Note: the PDK is modified. The flow below ran on ASAP7 with modified .lib files, in which the cells' delays, pin capacitances and power were randomly rescaled. The results are therefore not those of the original ASAP7. The other PDK files (.lef, .gds, wire RC) are unchanged.

--- src/rtl/spi_mstr_param_if.sv ---
`default_nettype none
// +--------------------------------------------------------------------+
// | spi_mstr_param_if : control-side bus of the parametrised SPI master |
// | Rev 1.0                                                            |
// +--------------------------------------------------------------------+
interface spi_mstr_param_if #(
   parameter int WIDTH  = 16,
   parameter int NUM_SS = 2
);
   localparam int LEN_W = $clog2(WIDTH + 1);
   localparam int SS_W  = (NUM_SS > 1) ? $clog2(NUM_SS) : 1;

   logic             wrt;
   logic [WIDTH-1:0] cmd;
   logic [LEN_W-1:0] len;
   logic [SS_W-1:0]  ss_sel;
   logic             busy;
   logic             done;
   logic [WIDTH-1:0] rd_data;

   modport master (output wrt, cmd, len, ss_sel, input  busy, done, rd_data);
   modport slave  (input  wrt, cmd, len, ss_sel, output busy, done, rd_data);
endinterface
`default_nettype wire

--- src/rtl/spi_mstr_param.sv ---
`default_nettype none
// +--------------------------------------------------------------------+
// | spi_mstr_param : mode-3 SPI master, variable length and slave sel   |
// | Rev 1.0                                                            |
// +--------------------------------------------------------------------+
module spi_mstr_param #(
   parameter int WIDTH    = 16,
   parameter int DIV_BITS = 5,
   parameter int NUM_SS   = 2
) (
   input  logic               clk,
   input  logic               rst_n,
   spi_mstr_param_if.slave    bus,
   input  logic               MISO,
   output logic               SCLK,
   output logic               MOSI,
   output logic [NUM_SS-1:0]  SS_n
);
   localparam int LEN_W = $clog2(WIDTH + 1);

   localparam logic [DIV_BITS-1:0] c_preset =
      DIV_BITS'((1 << (DIV_BITS - 1)) + (1 << (DIV_BITS - 2)) - 1);
   localparam logic [DIV_BITS-1:0] c_sample = DIV_BITS'((1 << (DIV_BITS - 1)) - 1);
   localparam logic [DIV_BITS-1:0] c_shift  = '1;
   localparam logic [LEN_W-1:0]    c_width  = LEN_W'(WIDTH);

   typedef enum logic [1:0] {
      S_IDLE        = 2'd0,
      S_SAMPLE_WAIT = 2'd1,
      S_SHIFT_WAIT  = 2'd2,
      S_FINAL       = 2'd3
   } state_t;

   state_t              state_q,  state_d;
   logic [DIV_BITS-1:0] div_q,    div_d;
   logic [WIDTH-1:0]    shreg_q,  shreg_d;
   logic [WIDTH-1:0]    mask_q,   mask_d;
   logic [LEN_W-1:0]    len_q,    len_d;
   logic [LEN_W-1:0]    cnt_q,    cnt_d;
   logic                miso_q,   miso_d;
   logic [NUM_SS-1:0]   ss_n_q,   ss_n_d;
   logic                busy_q,   busy_d;
   logic                done_q,   done_d;

   logic [LEN_W-1:0]    w_len_eff;

   always_comb begin
      w_len_eff = (bus.len == '0 || bus.len > c_width) ? c_width : bus.len;

      state_d = state_q;
      div_d   = div_q;
      shreg_d = shreg_q;
      mask_d  = mask_q;
      len_d   = len_q;
      cnt_d   = cnt_q;
      miso_d  = miso_q;
      ss_n_d  = ss_n_q;
      busy_d  = busy_q;
      done_d  = done_q;

      case (state_q)
         S_IDLE: begin
            // Holding div at the preset gives the front porch before the first fall.
            div_d = c_preset;
            if (bus.wrt) begin
               len_d   = w_len_eff;
               shreg_d = bus.cmd << (c_width - w_len_eff);
               for (int i = 0; i < WIDTH; i++) begin
                  mask_d[i] = (i < int'(w_len_eff));
               end
               for (int i = 0; i < NUM_SS; i++) begin
                  ss_n_d[i] = (int'(bus.ss_sel) != i);
               end
               cnt_d   = '0;
               done_d  = 1'b0;
               busy_d  = 1'b1;
               state_d = S_SAMPLE_WAIT;
            end
         end

         S_SAMPLE_WAIT: begin
            div_d = div_q + 1'b1;
            if (div_q == c_sample) begin
               miso_d  = MISO;
               state_d = (cnt_q == len_q - 1'b1) ? S_FINAL : S_SHIFT_WAIT;
            end
         end

         S_SHIFT_WAIT: begin
            div_d = div_q + 1'b1;
            if (div_q == c_shift) begin
               shreg_d = {shreg_q[WIDTH-2:0], miso_q};
               cnt_d   = cnt_q + 1'b1;
               state_d = S_SAMPLE_WAIT;
            end
         end

         S_FINAL: begin
            div_d = div_q + 1'b1;
            if (div_q == c_shift) begin
               // Re-presetting instead of wrapping keeps SCLK high: no trailing fall.
               shreg_d = {shreg_q[WIDTH-2:0], miso_q};
               div_d   = c_preset;
               done_d  = 1'b1;
               busy_d  = 1'b0;
               ss_n_d  = '1;
               state_d = S_IDLE;
            end
         end

         default: state_d = S_IDLE;
      endcase
   end

   always_ff @(posedge clk or negedge rst_n) begin
      if (!rst_n) begin
         state_q <= S_IDLE;
         div_q   <= c_preset;
         shreg_q <= '0;
         mask_q  <= '0;
         len_q   <= '0;
         cnt_q   <= '0;
         miso_q  <= 1'b0;
         ss_n_q  <= '1;
         busy_q  <= 1'b0;
         done_q  <= 1'b0;
      end else begin
         state_q <= state_d;
         div_q   <= div_d;
         shreg_q <= shreg_d;
         mask_q  <= mask_d;
         len_q   <= len_d;
         cnt_q   <= cnt_d;
         miso_q  <= miso_d;
         ss_n_q  <= ss_n_d;
         busy_q  <= busy_d;
         done_q  <= done_d;
      end
   end

   assign SCLK        = div_q[DIV_BITS-1];
   assign MOSI        = shreg_q[WIDTH-1];
   assign SS_n        = ss_n_q;
   assign bus.busy    = busy_q;
   assign bus.done    = done_q;
   assign bus.rd_data = shreg_q & mask_q;

endmodule
`default_nettype wire

--- src/flat_wrapper.sv ---
// flat-port wrapper written by rule: the top's interface ports become plain ports
module spi_mstr_param_flat 
#(
   parameter int WIDTH    = 16,
   parameter int DIV_BITS = 5,
   parameter int NUM_SS   = 2
)
  (clk, rst_n, MISO, SCLK, MOSI, SS_n, bus_wrt, bus_cmd, bus_len, bus_ss_sel, bus_busy, bus_done, bus_rd_data);
  spi_mstr_param_if #(.WIDTH(WIDTH), .NUM_SS(NUM_SS)) bus_i ();
  input  logic clk;
  input  logic rst_n;
  input  logic MISO;
  output logic SCLK;
  output logic MOSI;
  output logic [NUM_SS-1:0] SS_n;
  input wire logic [$bits(bus_i.wrt)-1:0] bus_wrt;
  input wire logic [$bits(bus_i.cmd)-1:0] bus_cmd;
  input wire logic [$bits(bus_i.len)-1:0] bus_len;
  input wire logic [$bits(bus_i.ss_sel)-1:0] bus_ss_sel;
  output wire logic [$bits(bus_i.busy)-1:0] bus_busy;
  output wire logic [$bits(bus_i.done)-1:0] bus_done;
  output wire logic [$bits(bus_i.rd_data)-1:0] bus_rd_data;
  assign bus_i.wrt = bus_wrt;
  assign bus_i.cmd = bus_cmd;
  assign bus_i.len = bus_len;
  assign bus_i.ss_sel = bus_ss_sel;
  assign bus_busy = bus_i.busy;
  assign bus_done = bus_i.done;
  assign bus_rd_data = bus_i.rd_data;
  spi_mstr_param #(.WIDTH(WIDTH), .DIV_BITS(DIV_BITS), .NUM_SS(NUM_SS)) u_core (.clk(clk), .rst_n(rst_n), .bus(bus_i), .MISO(MISO), .SCLK(SCLK), .MOSI(MOSI), .SS_n(SS_n));
endmodule
--- config.mk ---
export PLATFORM = asap7
export DESIGN_NAME = spi_mstr_param_flat
export DESIGN_NICKNAME = d
export VERILOG_FILES = /design/src/rtl/spi_mstr_param_if.sv /design/src/rtl/spi_mstr_param.sv /design/src/flat_wrapper.sv
export SDC_FILE = /design/constraint.sdc
export NUM_CORES = 1
export LEC_CHECK = 0
export BUFFER_PORTS_ARGS = -buffer_cell BUFx2_ASAP7_75t_R
export CORE_ASPECT_RATIO = 2
export CORE_MARGIN = 2.5
export CORE_UTILIZATION = 60
export CORNER = WC
export DETAILED_ROUTE_END_ITERATION = 8
export PLACE_DENSITY_LB_ADDON = 0.25
export SYNTH_ARGS = -nofsm -noshare
export SYNTH_HDL_FRONTEND = slang
export SYNTH_SLANG_ARGS = --single-unit
export WC_NLDM_LIB_FILES = /design/modified/asap7sc7p5t_AO_RVT_SS_nldm_211120.lib /design/modified/asap7sc7p5t_INVBUF_RVT_SS_nldm_220122.lib /design/modified/asap7sc7p5t_OA_RVT_SS_nldm_211120.lib /design/modified/asap7sc7p5t_SIMPLE_RVT_SS_nldm_211120.lib /design/modified/asap7sc7p5t_SEQ_RVT_SS_nldm_220123.lib
--- constraint.sdc ---
# times in ps, capacitances in fF
create_clock -name clk -period 340 [get_ports clk]
set_input_delay 51 -clock clk [delete_from_list [all_inputs] [get_ports clk]]
set_output_delay 51 -clock clk [all_outputs]
set_load 10 [all_outputs]
--- asap7_excerpts/config.mk ---
# Excerpt of asap7/config.mk
# A value set with ?= is a default, which the design's own settings replace.
export DONT_USE_CELLS          = *x1p*_ASAP7* *xp*_ASAP7*
export DONT_USE_CELLS          += SDF* ICG*
export PLACE_DENSITY ?= 0.60
export MIN_ROUTING_LAYER       ?= M2
export MIN_CLK_ROUTING_LAYER   ?= M4
export MAX_ROUTING_LAYER       ?= M7
--- asap7_excerpts/tech.lef ---
# Excerpt of asap7/lef/asap7_tech_1x_201209.lef
LAYER M2
  TYPE ROUTING ;
  DIRECTION HORIZONTAL ;
  WIDTH 0.018 ;
  PITCH 0.045 0.036 ;
END M2
LAYER M3
  TYPE ROUTING ;
  DIRECTION VERTICAL ;
  PITCH 0.036 ;
  WIDTH 0.018 ;
END M3
LAYER M4
  TYPE ROUTING ;
  DIRECTION HORIZONTAL ;
  PITCH 0.048 ;
  WIDTH 0.024 ;
END M4
LAYER M5
  TYPE ROUTING ;
  DIRECTION VERTICAL ;
  PITCH 0.048 ;
  WIDTH 0.024 ;
END M5
LAYER M6
  TYPE ROUTING ;
  DIRECTION HORIZONTAL ;
  PITCH 0.064 ;
  WIDTH 0.032 ;
END M6
LAYER M7
  TYPE ROUTING ;
  DIRECTION VERTICAL ;
  PITCH 0.064 ;
  WIDTH 0.032 ;
  TYPE ROUTING ;
  DIRECTION VERTICAL ;
END M7
# Excerpt of asap7/lef/asap7sc7p5t_28_R_1x_220121a.lef
SITE asap7sc7p5t
  CLASS CORE ;
  SIZE 0.054 BY 0.270 ;
END asap7sc7p5t
--- asap7_excerpts/setRC.tcl ---
# Excerpt of asap7/setRC.tcl
# kohm/um and fF/um, for estimates until the routed wires are extracted.
set_layer_rc -layer M2 -resistance 4.62311E-02 -capacitance 1.84542E-01
set_layer_rc -layer M3 -resistance 3.63251E-02 -capacitance 1.53955E-01
set_layer_rc -layer M4 -resistance 2.03083E-02 -capacitance 1.89434E-01
set_layer_rc -layer M5 -resistance 1.93005E-02 -capacitance 1.71593E-01
set_layer_rc -layer M6 -resistance 1.18619E-02 -capacitance 1.76146E-01
set_layer_rc -layer M7 -resistance 1.25311E-02 -capacitance 1.47030E-01
set_wire_rc -signal -resistance 3.23151E-02 -capacitance 1.73323E-01
set_wire_rc -clock -resistance 5.13971E-02 -capacitance 1.44549E-01
--- asap7_excerpts/modified/cells.lib ---
/* modified .lib: these are not the original PDK's values */
/* Excerpt of the modified library that the flow read. It holds, for a selection of cell families,
   the type with the most total area after synthesis (run 1). It also covers part of the worst setup
   path after layout (run 1). Some of that path's arcs have their delay table, with only the index
   points near the path's slews and loads. Of an arc's conditions, only those that set its delay on
   the path are kept. The other tables are samples, cut to their first index points. Units and
   nominal conditions, the same in each file, are given once. Other cells, attributes and tables are
   omitted. */
/* /design/modified/asap7sc7p5t_AO_RVT_SS_nldm_211120.lib (modified) */
library (asap7sc7p5t_AO_RVT_SS_nldm_211120) {
  delay_model : table_lookup;
  capacitive_load_unit (1,ff);
  leakage_power_unit : "1pW";
  time_unit : "1ps";
  voltage_unit : "1V";
  nom_voltage : 0.63;
  lu_table_template (delay_template_7x7_x1) {
    variable_1 : input_net_transition;
    variable_2 : total_output_net_capacitance;
  }
  cell (AO21x1_ASAP7_75t_R) {
    area : 0.08748;
    leakage_power () {
      value : 957.342;
    }
    pin (Y) {
      direction : output;
      function : "(A1 * A2) + (B)";
      timing () {
        related_pin : "B";
        timing_sense : positive_unate;
        timing_type : combinational;
        when : "(!A1 * A2)";
        cell_rise (delay_template_7x7_x1) {
          index_1 ("10, 20");
          index_2 ("0.72, 1.44");
          values ( \
            "12.4593, 15.3173", \
            "14.5021, 17.3575" \
          );
        }
      }
    }
    pin (A1) {
      direction : input;
      capacitance : 0.370444;
      rise_capacitance : 0.370444;
      fall_capacitance : 0.365083;
    }
    pin (A2) {
      direction : input;
      capacitance : 0.380341;
      rise_capacitance : 0.38017;
      fall_capacitance : 0.380341;
    }
    pin (B) {
      direction : input;
      capacitance : 0.380982;
      rise_capacitance : 0.378246;
      fall_capacitance : 0.380982;
    }
  }
  cell (AO221x1_ASAP7_75t_R) {
    area : 0.1458;
    pin (Y) {
      direction : output;
      function : "(A1 * A2) + (B1 * B2) + (C)";
      timing () {
        related_pin : "A2";
        timing_sense : positive_unate;
        timing_type : combinational;
        when : "(A1 * !B1 * !B2 * !C)";
        cell_rise (delay_template_7x7_x1) {
          index_1 ("20, 40, 80");
          index_2 ("0.72, 1.44");
          values ( \
            "23.9711, 27.3964", \
            "27.001, 30.4169", \
            "32.481, 35.942" \
          );
        }
      }
    }
    pin (A1) {
      direction : input;
      capacitance : 0.314752;
      rise_capacitance : 0.31271;
      fall_capacitance : 0.314752;
    }
    pin (A2) {
      direction : input;
      capacitance : 0.291361;
      rise_capacitance : 0.290706;
      fall_capacitance : 0.291361;
    }
    pin (B1) {
      direction : input;
      capacitance : 0.348232;
      rise_capacitance : 0.348152;
      fall_capacitance : 0.348232;
    }
    pin (B2) {
      direction : input;
      capacitance : 0.324764;
      rise_capacitance : 0.324764;
      fall_capacitance : 0.321818;
    }
    pin (C) {
      direction : input;
      capacitance : 0.322484;
      rise_capacitance : 0.319468;
      fall_capacitance : 0.322484;
    }
  }
}
/* /design/modified/asap7sc7p5t_INVBUF_RVT_SS_nldm_220122.lib (modified) */
library (asap7sc7p5t_INVBUF_RVT_SS_nldm_211120) {
  lu_table_template (delay_template_7x7_x1) {
    variable_1 : input_net_transition;
    variable_2 : total_output_net_capacitance;
  }
  cell (BUFx2_ASAP7_75t_R) {
    area : 0.0729;
    leakage_power () {
      value : 1433.28;
    }
    pin (Y) {
      direction : output;
      function : "A";
      timing () {
        related_pin : "A";
        timing_sense : positive_unate;
        timing_type : combinational;
        cell_rise (delay_template_7x7_x1) {
          index_1 ("5, 10");
          index_2 ("1.44, 2.88, 5.76");
          values ( \
            "11.9595, 14.5554, 19.289", \
            "12.8891, 15.4965, 20.1815" \
          );
        }
      }
    }
    pin (A) {
      direction : input;
      capacitance : 0.481175;
      rise_capacitance : 0.481175;
      fall_capacitance : 0.481056;
    }
  }
  cell (INVx1_ASAP7_75t_R) {
    area : 0.04374;
    leakage_power () {
      value : 360.651;
    }
    pin (Y) {
      direction : output;
      function : "!A";
      timing () {
        related_pin : "A";
        timing_sense : negative_unate;
        timing_type : combinational;
        cell_rise (delay_template_7x7_x1) {
          index_1 ("5, 10");
          index_2 ("0.72, 1.44");
          values ( \
            "5.86226, 8.62775", \
            "6.90625, 9.69081" \
          );
        }
      }
    }
    pin (A) {
      direction : input;
      capacitance : 0.613492;
      rise_capacitance : 0.613492;
      fall_capacitance : 0.612799;
    }
  }
}
/* /design/modified/asap7sc7p5t_OA_RVT_SS_nldm_211120.lib (modified) */
library (asap7sc7p5t_OA_RVT_SS_nldm_211120) {
  lu_table_template (delay_template_7x7_x1) {
    variable_1 : input_net_transition;
    variable_2 : total_output_net_capacitance;
  }
  power_lut_template (power_template_7x7_x1) {
    variable_1 : input_transition_time;
    variable_2 : total_output_net_capacitance;
  }
  cell (OA21x2_ASAP7_75t_R) {
    area : 0.10206;
    leakage_power () {
      value : 1472.45;
    }
    pin (Y) {
      direction : output;
      function : "(A1 * B) + (A2 * B)";
      timing () {
        related_pin : "A1";
        timing_sense : positive_unate;
        timing_type : combinational;
        cell_rise (delay_template_7x7_x1) {
          index_1 ("5, 10");
          index_2 ("1.44, 2.88");
          values ( \
            "14.7967, 17.6398", \
            "15.5469, 18.3939" \
          );
        }
      }
      internal_power () {
        related_pin : "B";
        when : "(!A1 * A2)";
        rise_power (power_template_7x7_x1) {
          index_1 ("5, 10");
          index_2 ("1.44, 2.88");
          values ( \
            "0.176197, 0.183937", \
            "0.173732, 0.181199" \
          );
        }
      }
    }
    pin (A1) {
      direction : input;
      capacitance : 0.543785;
      rise_capacitance : 0.538831;
      fall_capacitance : 0.543785;
    }
    pin (A2) {
      direction : input;
      capacitance : 0.575499;
      rise_capacitance : 0.575499;
      fall_capacitance : 0.574674;
    }
    pin (B) {
      direction : input;
      capacitance : 0.563504;
      rise_capacitance : 0.563504;
      fall_capacitance : 0.55708;
    }
  }
}
/* /design/modified/asap7sc7p5t_SIMPLE_RVT_SS_nldm_211120.lib (modified) */
library (asap7sc7p5t_SIMPLE_RVT_SS_nldm_211120) {
  lu_table_template (delay_template_7x7_x1) {
    variable_1 : input_net_transition;
    variable_2 : total_output_net_capacitance;
  }
  power_lut_template (power_template_7x7_x1) {
    variable_1 : input_transition_time;
    variable_2 : total_output_net_capacitance;
  }
  cell (AND2x2_ASAP7_75t_R) {
    area : 0.08748;
    pin (Y) {
      direction : output;
      function : "(A * B)";
      timing () {
        related_pin : "B";
        timing_sense : positive_unate;
        timing_type : combinational;
        cell_fall (delay_template_7x7_x1) {
          index_1 ("40, 80, 160");
          index_2 ("5.76, 11.52");
          values ( \
            "44.8663, 56.9921", \
            "54.8516, 67.1266", \
            "68.4072, 81.0066" \
          );
        }
      }
    }
    pin (A) {
      direction : input;
      capacitance : 0.407221;
      rise_capacitance : 0.407221;
      fall_capacitance : 0.39781;
    }
    pin (B) {
      direction : input;
      capacitance : 0.446253;
      rise_capacitance : 0.445798;
      fall_capacitance : 0.446253;
    }
  }
  cell (AND2x4_ASAP7_75t_R) {
    area : 0.1458;
    pin (Y) {
      direction : output;
      function : "(A * B)";
      timing () {
        related_pin : "B";
        timing_sense : positive_unate;
        timing_type : combinational;
        cell_rise (delay_template_7x7_x1) {
          index_1 ("20, 40, 80, 160");
          index_2 ("5.76, 11.52");
          values ( \
            "31.3416, 39.7161", \
            "36.5075, 44.8736", \
            "44.037, 52.5523", \
            "54.4296, 63.02" \
          );
        }
      }
    }
    pin (A) {
      direction : input;
      capacitance : 0.86706;
      rise_capacitance : 0.86706;
      fall_capacitance : 0.849272;
    }
    pin (B) {
      direction : input;
      capacitance : 0.832534;
      rise_capacitance : 0.832044;
      fall_capacitance : 0.832534;
    }
  }
  cell (AND3x1_ASAP7_75t_R) {
    area : 0.08748;
    leakage_power () {
      value : 1266.55;
    }
    pin (Y) {
      direction : output;
      function : "(A * B * C)";
      internal_power () {
        related_pin : "C";
        rise_power (power_template_7x7_x1) {
          index_1 ("5, 10, 20");
          index_2 ("0.72, 1.44");
          values ( \
            "0.120349, 0.124821", \
            "0.117477, 0.12185", \
            "0.113476, 0.117572" \
          );
        }
      }
    }
    pin (A) {
      direction : input;
      capacitance : 0.499288;
      rise_capacitance : 0.497812;
      fall_capacitance : 0.499288;
    }
    pin (B) {
      direction : input;
      capacitance : 0.465131;
      rise_capacitance : 0.465131;
      fall_capacitance : 0.456805;
    }
    pin (C) {
      direction : input;
      capacitance : 0.464412;
      rise_capacitance : 0.464412;
      fall_capacitance : 0.454478;
    }
  }
  cell (NAND2x1_ASAP7_75t_R) {
    area : 0.08748;
    leakage_power () {
      value : 713.93;
    }
    pin (Y) {
      direction : output;
      function : "(!A) + (!B)";
    }
    pin (A) {
      direction : input;
      capacitance : 0.665927;
      rise_capacitance : 0.665927;
      fall_capacitance : 0.642542;
    }
    pin (B) {
      direction : input;
      capacitance : 0.6656;
      rise_capacitance : 0.665533;
      fall_capacitance : 0.6656;
    }
  }
  cell (NAND2x2_ASAP7_75t_R) {
    area : 0.1458;
    pin (Y) {
      direction : output;
      function : "(!A) + (!B)";
      timing () {
        related_pin : "B";
        timing_sense : negative_unate;
        timing_type : combinational;
        cell_rise (delay_template_7x7_x1) {
          index_1 ("20, 40");
          index_2 ("2.88, 5.76, 11.52");
          values ( \
            "18.2218, 25.9975, 41.137", \
            "23.9578, 31.9827, 47.0366" \
          );
        }
      }
    }
    pin (A) {
      direction : input;
      capacitance : 1.28968;
      rise_capacitance : 1.28968;
      fall_capacitance : 1.24584;
    }
    pin (B) {
      direction : input;
      capacitance : 1.37588;
      rise_capacitance : 1.37588;
      fall_capacitance : 1.37422;
    }
  }
  cell (NOR2x1_ASAP7_75t_R) {
    area : 0.08748;
    leakage_power () {
      value : 838.569;
    }
    pin (Y) {
      direction : output;
      function : "(!A * !B)";
      timing () {
        related_pin : "A";
        timing_sense : negative_unate;
        timing_type : combinational;
        cell_rise (delay_template_7x7_x1) {
          index_1 ("5, 10");
          index_2 ("0.72, 1.44");
          values ( \
            "7.25124, 9.6693", \
            "8.09994, 10.5359" \
          );
        }
      }
    }
    pin (A) {
      direction : input;
      capacitance : 0.752164;
      rise_capacitance : 0.730474;
      fall_capacitance : 0.752164;
    }
    pin (B) {
      direction : input;
      capacitance : 0.764523;
      rise_capacitance : 0.764523;
      fall_capacitance : 0.763145;
    }
  }
  cell (OR3x1_ASAP7_75t_R) {
    area : 0.08748;
    leakage_power () {
      value : 709.027;
    }
    pin (Y) {
      direction : output;
      function : "(A) + (B) + (C)";
      timing () {
        related_pin : "A";
        timing_sense : positive_unate;
        timing_type : combinational;
        cell_rise (delay_template_7x7_x1) {
          index_1 ("5, 10, 20");
          index_2 ("0.72, 1.44");
          values ( \
            "11.743, 14.7179", \
            "12.8076, 15.7971", \
            "14.9306, 17.9043" \
          );
        }
      }
    }
    pin (A) {
      direction : input;
      capacitance : 0.52172;
      rise_capacitance : 0.52172;
      fall_capacitance : 0.521017;
    }
    pin (B) {
      direction : input;
      capacitance : 0.485358;
      rise_capacitance : 0.479094;
      fall_capacitance : 0.485358;
    }
    pin (C) {
      direction : input;
      capacitance : 0.485853;
      rise_capacitance : 0.477365;
      fall_capacitance : 0.485853;
    }
  }
  cell (TIEHIx1_ASAP7_75t_R) {
    area : 0.04374;
    leakage_power () {
      value : 0.744823;
    }
    pin (H) {
      direction : output;
      function : "1";
    }
  }
  cell (XNOR2x2_ASAP7_75t_R) {
    area : 0.16038;
    leakage_power () {
      value : 1672.78;
    }
    pin (Y) {
      direction : output;
      function : "(A * B) + (!A * !B)";
      timing () {
        related_pin : "A";
        timing_sense : positive_unate;
        timing_type : combinational;
        when : "B";
        cell_rise (delay_template_7x7_x1) {
          index_1 ("5, 10, 20");
          index_2 ("1.44, 2.88");
          values ( \
            "21.9136, 25.9578", \
            "22.823, 26.8686", \
            "24.6155, 28.6536" \
          );
        }
      }
    }
    pin (A) {
      direction : input;
      capacitance : 0.902191;
      rise_capacitance : 0.901377;
      fall_capacitance : 0.902191;
    }
    pin (B) {
      direction : input;
      capacitance : 0.858791;
      rise_capacitance : 0.858791;
      fall_capacitance : 0.773648;
    }
  }
}
/* /design/modified/asap7sc7p5t_SEQ_RVT_SS_nldm_220123.lib (modified) */
library (asap7sc7p5t_SEQ_RVT_SS_nldm_220123) {
  lu_table_template (delay_template_7x7) {
    variable_1 : input_net_transition;
    variable_2 : total_output_net_capacitance;
  }
  power_lut_template (passive_power_template_7x1) {
    variable_1 : input_transition_time;
  }
  cell (DFFASRHQNx1_ASAP7_75t_R) {
    area : 0.37908;
    leakage_power () {
      value : 2923.2;
    }
    pin (QN) {
      direction : output;
      function : "IQN";
      timing () {
        related_pin : "CLK";
        timing_sense : non_unate;
        timing_type : rising_edge;
        cell_fall (delay_template_7x7) {
          index_1 ("10, 20");
          index_2 ("2.88, 5.76");
          values ( \
            "95.175, 113.657", \
            "98.4897, 116.98" \
          );
        }
      }
    }
    pin (CLK) {
      direction : input;
      capacitance : 0.347186;
      rise_capacitance : 0.347186;
      fall_capacitance : 0.346717;
      internal_power () {
        when : "(!D * !RESETN * !SETN * !QN)";
        rise_power (passive_power_template_7x1) {
          index_1 ("5, 10");
          values ( \
            "0.424536, 0.421392" \
          );
        }
      }
    }
    pin (D) {
      direction : input;
      capacitance : 0.422249;
      rise_capacitance : 0.422249;
      fall_capacitance : 0.417354;
    }
    pin (RESETN) {
      direction : input;
      capacitance : 0.56322;
      rise_capacitance : 0.56322;
      fall_capacitance : 0.560853;
    }
    pin (SETN) {
      direction : input;
      capacitance : 0.821128;
      rise_capacitance : 0.821128;
      fall_capacitance : 0.82072;
    }
    ff (IQN,IQNN) {
      clear : "!SETN";
      clocked_on : "CLK";
      next_state : "!D";
      preset : "!RESETN";
    }
  }
}
Results with the modified .lib:
== Yosys cells after proc, flatten, opt, wreduce, memory -nomap -nowiden ==
Cells that the tools add are included.

* Register bits after elaboration: 54
* Bits of input ports: 26
* Output and inout bits: 22
* Word-level logic and storage cells: 83

* Add/sub/neg operators: 4
* Order comparisons: 17
* Eq/ne operators: 11
* Shifts and indexed selects: 1
* Muxes and demuxes: 24
* Bitwise logic cells: 2
* Reduce and logical (&&, ||, !) cells: 14

{| class="wikitable"
|+ Operators with widths
! kind !! number
|-
| $lt 4x5->1 const A || 8
|-
| $mux 16 || 2
|-
| $pmux 16 s2 || 1
|-
| $lt 3x5->1 const A || 4
|-
| $mux 5 || 4
|-
| $and 16x16->16 || 1
|-
| $shl 16x5->16 || 1
|-
| $pmux 5 s3 || 1
|-
| $mux 2 || 6
|-
| $add 5x1->5 const B || 2
|-
| $lt 1x5->1 const A || 2
|-
| $lt 2x5->1 const A || 2
|-
| $pmux 5 s2 || 1
|-
| $reduce_and 3->1 || 3
|-
| $ne 2x1->1 const B || 4
|-
| $pmux 2 s4 || 1
|-
| $reduce_bool 2->1 || 3
|-
| $eq 5x4->1 const B || 1
|-
| $eq 5x5->1 || 1
|-
| $eq 5x5->1 const B || 1
|-
| $gt 5x5->1 const B || 1
|-
| $logic_not 5->1 || 1
|-
| $mux 1 || 5
|-
| $sub 5x1->5 const B || 1
|-
| other kinds (12) || 16
|}

== Depth between registers and ports, before layout ==
Gate-level depths: netlist (run 1).

* Depth in word-level cells: 7
* Gate-level depth with buffers: 9

== Worst setup path before layout (run 1) ==
Ideal clock, no wire load.

* Kind: reg-to-reg
* From: register u_core.div_q[0]
* To: register u_core.cnt_q[2]
* Library setup time: 29.7 ps
* Arrival time: 266.9 ps
* Setup slack: 43.4 ps
* Stages on the path, launching flop included: 8
* Buffers on the path: 1
* Period minus slack after synthesis: 296.6 ps
* Cell sequence: DFFASRHQNx1 > OR4x1 > BUFx6f > NOR3x2 > NAND2x2 > OR3x1 > XOR2x2 > AND2x2

* Longest elaborated chain between the ends: 3

{| class="wikitable"
|+ RTL lines
! what !! RTL line !! RTL
|-
| from (decl) || spi_mstr_param.sv:35 || <nowiki>logic [DIV_BITS-1:0] div_q, div_d;</nowiki>
|-
| from (signal assigned) || spi_mstr_param.sv:118 || <nowiki>div_q <= c_preset;</nowiki>
|-
| from (signal assigned) || spi_mstr_param.sv:129 || <nowiki>div_q <= div_d;</nowiki>
|-
| $eq 5x5->1 || spi_mstr_param.sv:91 || <nowiki>if (div_q == c_shift) begin</nowiki>
|-
| $ne 2x1->1 (no line) || -- ||
|-
| $reduce_and 3->1 (no line) || -- ||
|-
| to (signal assigned) || spi_mstr_param.sv:133 || <nowiki>cnt_q <= cnt_d;</nowiki>
|-
| to (decl) || spi_mstr_param.sv:39 || <nowiki>logic [LEN_W-1:0] cnt_q, cnt_d;</nowiki>
|}

Every way passes these cells.
A chain may end at the register's enable or synchronous reset.

== Worst setup path in the final report (run 1) ==
* From: register u_core.state_q[0]
* To: register u_core.shreg_q[8]

* Longest elaborated chain between the ends: 4

{| class="wikitable"
|+ RTL lines
! what !! RTL line !! RTL
|-
| from (decl) || spi_mstr_param.sv:34 || <nowiki>state_t state_q, state_d;</nowiki>
|-
| from (signal assigned) || spi_mstr_param.sv:128 || <nowiki>state_q <= state_d;</nowiki>
|-
| $eq 2x2->1 || spi_mstr_param.sv:61 || <nowiki>case (state_q)</nowiki>
|-
| $reduce_or 2->1 (no line) || -- ||
|-
| $ne 2x1->1 (no line) or $reduce_bool 2->1 (tied branches) || -- ||
|-
| $reduce_and 3->1 (no line) || -- ||
|-
| to (signal assigned) || spi_mstr_param.sv:130 || <nowiki>shreg_q <= shreg_d;</nowiki>
|-
| to (decl) || spi_mstr_param.sv:36 || <nowiki>logic [WIDTH-1:0] shreg_q, shreg_d;</nowiki>
|}

Parallel ways exist; a longest one is shown, timed or not.

== Use of the excerpt's cells after synthesis (run 1) ==
{| class="wikitable"
|+ Instances and area
! library cell !! number !! area (um2)
|-
| DFFASRHQNx1 || 53 || 20.091
|-
| OA21x2 || 49 || 5.001
|-
| AND3x1 || 34 || 2.974
|-
| OR3x1 || 34 || 2.974
|-
| NOR2x1 || 28 || 2.449
|-
| BUFx2 || 32 || 2.333
|-
| AO21x1 || 26 || 2.274
|-
| INVx1 || 37 || 1.618
|-
| NAND2x1 || 15 || 1.312
|-
| AO221x1 || 8 || 1.166
|-
| AND2x2 || 11 || 0.962
|-
| XNOR2x2 || 5 || 0.802
|-
| NAND2x2 || 2 || 0.292
|-
| AND2x4 || 1 || 0.146
|-
| TIEHIx1 || 1 || 0.044
|-
| other types (23) || 86 || 10.673
|-
| all cells || 422 || 55.112
|}

== Cell delays on the worst setup path of the routed design (run 1) ==
With extracted wires. A load is pins plus wire; the timer also models wire resistance, so a delay can differ from the table's value at that load.

* Kind: reg-to-reg
* Launch clock arrival: 38.6 ps

{| class="wikitable"
|+ Arcs
! library cell !! pins !! edges !! wire delay to the input (ps) !! slew at the input (ps) !! load (fF) !! cell delay (ps)
|-
| DFFASRHQNx1 || CLK->QN || rise->fall || 0.0 || 18.6 || 4.26 || 106.6
|-
| AND2x2 || B->Y || fall->fall || 0.5 || 68.6 || 6.98 || 53.9
|-
| NAND2x2 || B->Y || fall->rise || 1.0 || 38.4 || 8.30 || 37.9
|-
| AND2x4 || B->Y || rise->rise || 0.5 || 57.7 || 8.52 || 43.5
|-
| AO221x1 || A2->Y || rise->rise || 0.2 || 33.2 || 0.53 || 25.0
|-
| AO21x1 || B->Y || rise->rise || 0.1 || 10.7 || 0.55 || 11.9
|}

* Arrival time: 319.7 ps
* Data required time: 351.9 ps
* Setup slack: 32.2 ps

Results with the modified .lib:
==> impl_metrics.ini, run 1 <==
[outcome]
outcome = completed

[min_path]
hold_depth = 2
min_path_type = input pin to flop
min_delay_worst_endpoint = u_core.SS_n[1]
holdCritStartpoint = bus_ss_sel

[clock_tree]
cts_buffer_depth = 2
cts_made_buffers = 5
clock-sinks = 53
clkLatencyLatePin_ps = 39
cts.clk_slew.worst_paths_ps = 19
ctsResizeCount = 0
post-cts-setup-buffers = 0
hold_buffers = 0
cts_tree = done
cts_root_buf = BUFx4
htreeDepth = 2

[worst_setup_path]
reg2reg_depth = 5
cpMaxStageDelayCell = DFFASRHQNx1
cp_slowest_stage_delay_ps = 107
crit_chain = AND2x2 > NAND2x2 > AND2x4 > AO221x1 > AO21x1
startpoint_type = flop
path_buf_inv = 0
r2r_end = u_core.shreg_q[8]
cp.required_ps = 352
reg2reg_slack_ps = 32
worstSetupEndpointType = flop
critPathKind = flop to flop
critPathTopFamily = simple AND/OR/NAND/NOR gates
r2r_start = u_core.state_q[0]
cp.arrival_ps = 320
cp_max_fo = 13

[synth]
synth.largest_area_cell = DFFASRHQNx1
ys_ff_latch = 53
synth_top_area_share_pct = 36.5
synth_flop_cell = DFFASRHQNx1
syn_avg_cell_area_sq_um = 0.131
yosysSeqAreaShare_pct = 36.5
synthArstFlopShare_pct = 100
syn-cell-area_sq_um = 55.1
synth_area_leaders = DFFASRHQNx1 36%, OA21x2 9.1%, AND3x1 5.4%, OR3x1 5.4%, NOR2x1 4.4%
synth_warnings = 1
synth_cell_type_count = 38
postSynthCellCount = 422

[sta]
setup_tns_ps = 0
finalCriticalPeriod_ps = 308
setup_viol = 0
rsz0062_at_grt = false
finalHoldViolCount = 0
max_slew.worst_pin.slew_ps = 168
finalMaxSlewViolations = 0
fmax_mhz = 3250
clock_skew_ps = 2.93
max_slew_margin_pct = 47.4
fin_crit_sh_pct = 90.5

[place]
dp_hpwl_um = 1060
place_congestion = 0.615
port_buffers = 47

[route]
drtPass1Iterations = 4
ant_nets = 0
drt-initial-drc-count = 187
wl_um = 1300
wl_per_cell_um = 2.17
drc = 0
num_vias = 4247
via_per_inst = 7.09

[layout]
register_area_sq_um = 20.1
layout.nets = 526
multiInputGateArea_sq_um = 30.1
nFillCells = 499
area_growth_pct = 14.0
drive_gt1_share_pct = 33.9
diodes = 0
fin_util_pct = 70.9

[global_routing]
overflow = 0
grt_max_degree = 54
first_global_vias = 4020
grt.total_usage_pct = 7.14
grt_pass1_wl_um = 2030

[floorplanning]
die_y_um = 18.6
start_util_pct = 62.2
ios = 48
die_width_um = 11.8
core_sq_um = 88.6
row_count = 49
dieArea_sq_um = 218

[power]
powerDensity_nw_per_um2 = 19600
p_leak_nw = 409
ir_drop_mv = 4.11

[run]
maxCapViolations = 0
cell usage after synthesis (2+ instances only):
library cell	instances
DFFASRHQNx1	53
OA21x2	49
INVx1	37
AND3x1	34
OR3x1	34
BUFx2	32
NOR2x1	28
AO21x1	26
NAND2x1	15
OA211x2	15
AND2x2	11
OAI21x1	11
AO221x1	8
AO32x1	8
AOI21x1	6
OR2x2	6
BUFx3	5
XNOR2x2	5
AOI22x1	4
OR4x1	4
AND4x1	3
BUFx6f	3
NOR3x1	3
OA33x2	3
XOR2x2	3
AO22x1	2
AO31x2	2
NAND2x2	2
placed cells by master, fill, tap and decap left out, types with 8 or more instances in the layout:
cell type    count
DFFASRHQNx1     53
TIEHIx1         53
OA21x2          49
BUFx2           47
INVx1           37
OR3x1           34
AND3x1          34
NOR2x1          28
AO21x1          26
NAND2x1         15
OA211x2         15
OAI21x1         11
AND2x2          11
BUFx3           11
AO221x1          8
AO32x1           8
through the flow:
stage               worst slack [ps]  hold slack, ps  total power [mW]  instance area, sq um  instances
CTS                             35.8            6.59              1.24                  62.8        599
finish                          32.2            7.64              1.23                  62.8        599
floorplan                       43.4            12.4              1.05                  57.4        474
global route                    25.7            5.41              1.26                  62.8        599
detailed placement              38.6            51.8              1.12                  61.6        591
global placement                44.3            51.9              1.12                  61.6        591
layout make-up:
| cell class | instances | area share [%] |
|---|---|---|
| inverter | 38 | 2.67 |
| tap | 98 | 4.55 |
| tie | 53 | 3.69 |
| clock buffer | 8 | 2.02 |
| multi-input combinational | 290 | 47.9 |
| sequential | 53 | 32.0 |
| timing repair buffer | 59 | 7.22 |
how the worst max path moves through the flow:
stage                                  from  cells past startpoint  slack (ps)                end
after CTS                 u_core.state_q[0]                      5          36  u_core.shreg_q[8]
after detailed placement  u_core.state_q[0]                      5          39  u_core.shreg_q[8]
after floorplan             u_core.div_q[0]                      7          43    u_core.cnt_q[2]
after global routing      u_core.state_q[0]                      5          26  u_core.shreg_q[8]
final                     u_core.state_q[0]                      5          32  u_core.shreg_q[8]
after global placement    u_core.state_q[0]                      5          44  u_core.shreg_q[8]
sequential cells by signal, indices dropped and copies added (netlist names):
| register | flops |
|---|---|
| u_core.miso_q | 1 |
| u_core.len_q | 4 |
| u_core.mask_q | 16 |
| u_core.cnt_q | 5 |
| u_core.shreg_q | 16 |
| u_core.bus.done | 1 |
| u_core.bus.busy | 1 |
| u_core.SS_n | 2 |
| u_core.div_q | 5 |
| u_core.state_q | 2 |
report_power, final:
group          switching [mW]  leakage (nW)  internal (mW)
Combinational           0.279           295          0.309
Sequential             0.0555          95.8          0.473
Clock                  0.0393          18.5         0.0782
Total                   0.374           409          0.859
per-layer routing:
metal	GRT usage, %	wire length (um)	share of wire (%)
M5	2.88	65	5.0
M2	11.8	364	28
M6	0	0	0
M3	17.4	755	58
M4	1.96	117	9.0
M7	0	0	0
cell families after synthesis:
group	after synthesis	share of synthesized area [%]
buf+inv	78	8.86
compound gates	136	27.5
xor+xnor	9	2.65
other cells	1	0.0794
simple gates	145	24.4
flops	53	36.5
(Power assumes the default switching activity.)
==> run 2: changes to the inputs <==
BUFFER_PORTS_ARGS = -buffer_cell BUFx4_ASAP7_75t_R   (was -buffer_cell BUFx2_ASAP7_75t_R)
CORE_UTILIZATION = 55   (was 60)
Results with the modified .lib:
==> impl_metrics.ini, run 2 (synthesized netlist as in run 1, its figures left out) <==
[outcome]
outcome = completed

[worst_setup_path]
crit_chain = OR4x1 > NOR3x2 > NAND2x2 > OR3x1 > XOR2x2 > AND2x2
cp.depth = 6
startpoint_type = flop
critPathKind = flop to flop
cpMaxStageDelayCell = DFFASRHQNx1
cp_max_fo = 8
r2r_end = u_core.cnt_q[2]
reg2reg_slack_ps = 31
cp.required_ps = 352
cp_slowest_stage_delay_ps = 96
r2r_start = u_core.div_q[2]
cp.arrival_ps = 320
worstSetupEndpointType = flop
critPathTopFamily = simple AND/OR/NAND/NOR gates
path_buf_inv = 0
reg2reg_depth = 6

[layout]
area_growth_pct = 15.6
multiInputGateArea_sq_um = 30.1
diodes = 0
layout.nets = 523
nFillCells = 518
stdcell_count = 600
mostFrequentLayoutCells = 53 x DFFASRHQNx1, 53 x TIEHIx1, 52 x BUFx4, 49 x OA21x2, 37 x INVx1
top_regs = u_core.mask_q: 16 flops, u_core.shreg_q: 16 flops
register_area_sq_um = 20.1
fin_util_pct = 65.9
drive_gt1_share_pct = 33.5

[power]
p_comb_share_pct = 49.8
powerDensity_nw_per_um2 = 19300
power.total_mw = 1.23
power_frac_clock_pct = 7.3
pwr-share-seq_pct = 42.8
p_int_uw = 856
ir_drop_mv = 4.64
p_leak_nw = 426
p_switching_uw = 372
switching_share_pct = 30.3

[sta]
rsz0062_at_grt = false
setup_tns_ps = 0
max_slew_margin_pct = 69.8
fmax_mhz = 3240
finalMaxSlewViolations = 0
max_slew.worst_pin.slew_ps = 96.6
finalCriticalPeriod_ps = 309
clock_skew_ps = 2.82
setup_viol = 0
fin_crit_sh_pct = 90.7
finalHoldViolCount = 0

[route]
ant_nets = 0
drc = 0
wl_um = 1290
drt-initial-drc-count = 175
wl_per_cell_um = 2.14
drtPass1Iterations = 4
num_vias = 4186
via_per_inst = 6.98

[clock_tree]
clock-sinks = 53
cts_made_buffers = 5
post-cts-setup-buffers = 0
htreeDepth = 2
hold_buffers = 0
cts_buffer_depth = 2
cts_tree = done
ctsResizeCount = 0
cts.clk_slew.worst_paths_ps = 20
clkLatencyLatePin_ps = 40
cts_root_buf = BUFx4

[run]
maxCapViolations = 0

[floorplanning]
die_y_um = 19.2
ios = 48
dieArea_sq_um = 231
die_width_um = 12.1
start_util_pct = 57.0
row_count = 51
core_sq_um = 96.7

[place]
port_buffers = 47
place_congestion = 0.581
dp_cells = 592
dp_hpwl_um = 1050

[global_routing]
first_global_vias = 4014
grt.total_usage_pct = 6.64
grt_pass1_wl_um = 2020
overflow = 0
grt_max_degree = 54

[min_path]
min_path_type = input pin to asynchronous set/reset pin
run 2: changes by cell type in the layout (fill, tap and decap cells not counted), sizes merged:
| cell | change |
|---|---|
| BUF | -4 |
| INV | +1 |
run 2: worst register-to-register path, stage by stage (launching register included):
cell and delay [ps]:
DFFASRHQNx1 96, OR4x1 61, NOR3x2 17, NAND2x2 13
OR3x1 36, XOR2x2 35, AND2x2 22
run 2: per-layer routing:
layer / routed length [um] / GRT usage, % / up-vias
M1: - / - / 1575
M2: 358 / 11.1 / 2286
M3: 759 / 16.7 / 287
M4: 118 / 1.75 / 38
M5: 49 / 2.04 / 0
M6: 0 / 0 / 0
M7: 0 / 0 / -
run 2: worst max path at each step:
stage	endpoint	slack, ps	from
floorplan	u_core.cnt_q[2]	43	u_core.div_q[0]
global placement	u_core.cnt_q[2]	43	u_core.div_q[2]
detailed placement	u_core.cnt_q[2]	37	u_core.div_q[2]
CTS	u_core.cnt_q[2]	34	u_core.div_q[2]
global route	u_core.cnt_q[2]	27	u_core.div_q[2]
finish	u_core.cnt_q[2]	31	u_core.div_q[2]
run 2: power by group through the flow:
| stage | logic, mW | clock network [mW] | registers [mW] |
|---|---|---|---|
| floorplan | 0.528 | 0 | 0.522 |
| global placement | 0.608 | 0 | 0.530 |
| detailed placement | 0.613 | 0 | 0.532 |
| CTS | 0.614 | 0.0903 | 0.527 |
| global route | 0.633 | 0.0945 | 0.530 |
| finish | 0.612 | 0.0903 | 0.526 |
run 2: stage by stage:
step                      instance area [sq um]  setup WS [ps]  hold slack [ps]
after global placement                     62.7           43.2             55.0
after floorplan                            57.4           43.4             12.4
after CTS                                  63.7           33.9             10.9
after detailed placement                   62.7           36.7             55.6
after global routing                       63.7           26.6             7.34
final                                      63.7           31.5             7.02
run 2: cell type report:
cell class | count | share of cell area [%]
sequential | 53 | 31.5
tap | 102 | 4.67
multi-input combinational | 290 | 47.3
timing repair buffer | 56 | 8.77
clock inverter | 1 | 0.137
clock buffer | 7 | 1.35
tie | 53 | 3.64
inverter | 38 | 2.63
==> run 3: changes to the inputs <==
==> constraint.sdc (replaced) <==
# times in ps, capacitances in fF
create_clock -name clk -period 340 [get_ports clk]
set_input_delay 85 -clock clk [delete_from_list [all_inputs] [get_ports clk]]
set_output_delay 85 -clock clk [all_outputs]
set_load 10 [all_outputs]
Results with the modified .lib:
==> impl_metrics.ini, run 3 (synthesized netlist as in run 1, its figures left out) <==
[outcome]
outcome = completed

[clock_tree]
ctsResizeCount = 0
clkLatencyLatePin_ps = 39
cts.clk_slew.worst_paths_ps = 20
cts_tree = done
post-cts-setup-buffers = 0
hold_buffers = 0
htreeDepth = 2
cts_buffer_depth = 2
clock-sinks = 53
cts_root_buf = BUFx4
cts_made_buffers = 5

[route]
wl_um = 1320
wl_m2_um = 391
dr_wl_m4_um = 103
ant_nets = 0
num_vias = 4318
dr_wl_m3_um = 753
drc = 0
via_per_inst = 7.17
drt-initial-drc-count = 209
drtPass1Iterations = 4
wl_per_cell_um = 2.19

[global_routing]
first_global_vias = 3901
grt.total_usage_pct = 6.72
overflow = 0
grt_pass1_wl_um = 2020
grt_max_degree = 54

[floorplanning]
die_width_um = 12.1
core_sq_um = 96.7
dieArea_sq_um = 231
start_util_pct = 57.0
row_count = 51
ios = 48
die_y_um = 19.2

[min_path]
min_delay_worst_endpoint = u_core.SS_n[1]
holdCritStartpoint = bus_ss_sel
hold_depth = 2
min_path_type = input pin to flop

[worst_setup_path]
critPathKind = flop to flop
cpMaxStageDelayCell = DFFASRHQNx1
reg2reg_slack_ps = 31
cp_max_fo = 8
worstSetupEndpointType = flop
cp.required_ps = 353
r2r_start = u_core.div_q[2]
r2r_end = u_core.cnt_q[2]
startpoint_type = flop
worst_setup_path_startpoint = u_core.div_q[2]
cp_slowest_stage_delay_ps = 96
path_buf_inv = 0
cp.arrival_ps = 321
reg2reg_depth = 6
crit_chain = OR4x1 > NOR3x2 > NAND2x2 > OR3x1 > XOR2x2 > AND2x2
critPathTopFamily = simple AND/OR/NAND/NOR gates

[layout]
drive_gt1_share_pct = 33.8
top_regs = u_core.mask_q: 16 flops, u_core.shreg_q: 16 flops
area_growth_pct = 16.5
diodes = 0
layout.nets = 525
stdcell_count = 602
mostFrequentLayoutCells = 53 x DFFASRHQNx1, 53 x TIEHIx1, 52 x BUFx4, 49 x OA21x2, 37 x INVx1
fin_area_sq_um = 64.2

[sta]
clock_skew_ps = 3.03
fmax_mhz = 3240
max_slew.worst_pin.slew_ps = 94.6
fin_crit_sh_pct = 90.8
rsz0062_at_grt = false
setup_viol = 0
finalMaxSlewViolations = 0
finalHoldViolCount = 0
max_slew_margin_pct = 70.4
finalCriticalPeriod_ps = 309
setup_tns_ps = 0

[power]
pwr-share-seq_pct = 41.9
ir_drop_mv = 4.18
powerDensity_nw_per_um2 = 19500
p_leak_nw = 436
power_frac_clock_pct = 9.0
power.total_mw = 1.25
p_int_uw = 879
p_switching_uw = 375
p_comb_share_pct = 49.1
switching_share_pct = 29.9

[place]
port_buffers = 47
dp_hpwl_um = 1070
place_area_sq_um = 63.0
dp_cells = 594
place_congestion = 0.563

[run]
maxCapViolations = 0
-- run 3: cell type report --
type,instances,area (sq um)
clock buffers,7,1.12
clock inverters,1,0.0875
fillers,525,32.5
inverters,38,1.68
multi-input cells,290,30.1
flip-flops and latches,53,20.1
well taps,102,2.97
tie cells,53,2.32
repair buffers,58,5.82
-- run 3: metrics by stage --
| stage | hold slack (ps) | setup WS [ps] | utilization (%) |
|---|---|---|---|
| 3_3_place_gp | 65.4 | 34.7 | 65.1 |
| 4_1_cts | 43.6 | 32.1 | 66.4 |
| 2_1_floorplan | 46.4 | 43.4 | - |
| 6_report | 44.1 | 31.4 | 66.4 |
| 3_5_place_dp | 66.4 | 33.1 | 65.1 |
| 5_1_grt | 41.2 | 26.8 | 66.4 |
-- run 3: worst max-delay path by stage --
stage	end	slack, ps	cells past startpoint
after global routing	u_core.cnt_q[2]	27	6
after global placement	u_core.shreg_q[15]	35	7
after detailed placement	u_core.shreg_q[14]	33	7
final	u_core.cnt_q[2]	31	6
after floorplan	u_core.cnt_q[2]	43	7
after CTS	u_core.cnt_q[2]	32	6
-- run 3: layer usage --
metal / part of all wire (%) / up-vias / GRT usage, %
M7: 0 / - / 0
M6: 0 / 0 / 0
M5: 5.5 / 0 / 3.14
M4: 7.8 / 43 / 1.46
M3: 57 / 295 / 16.1
M2: 30 / 2402 / 11.5
M1: - / 1578 / -
-- run 3: power groups by stage --
stage | Sequential [mW] | Clock [mW] | Combinational (mW)
2_1_floorplan | 0.522 | 0 | 0.528
3_3_place_gp | 0.529 | 0 | 0.611
3_5_place_dp | 0.531 | 0 | 0.616
5_1_grt | 0.529 | 0.117 | 0.635
6_report | 0.525 | 0.113 | 0.616
4_1_cts | 0.526 | 0.113 | 0.617
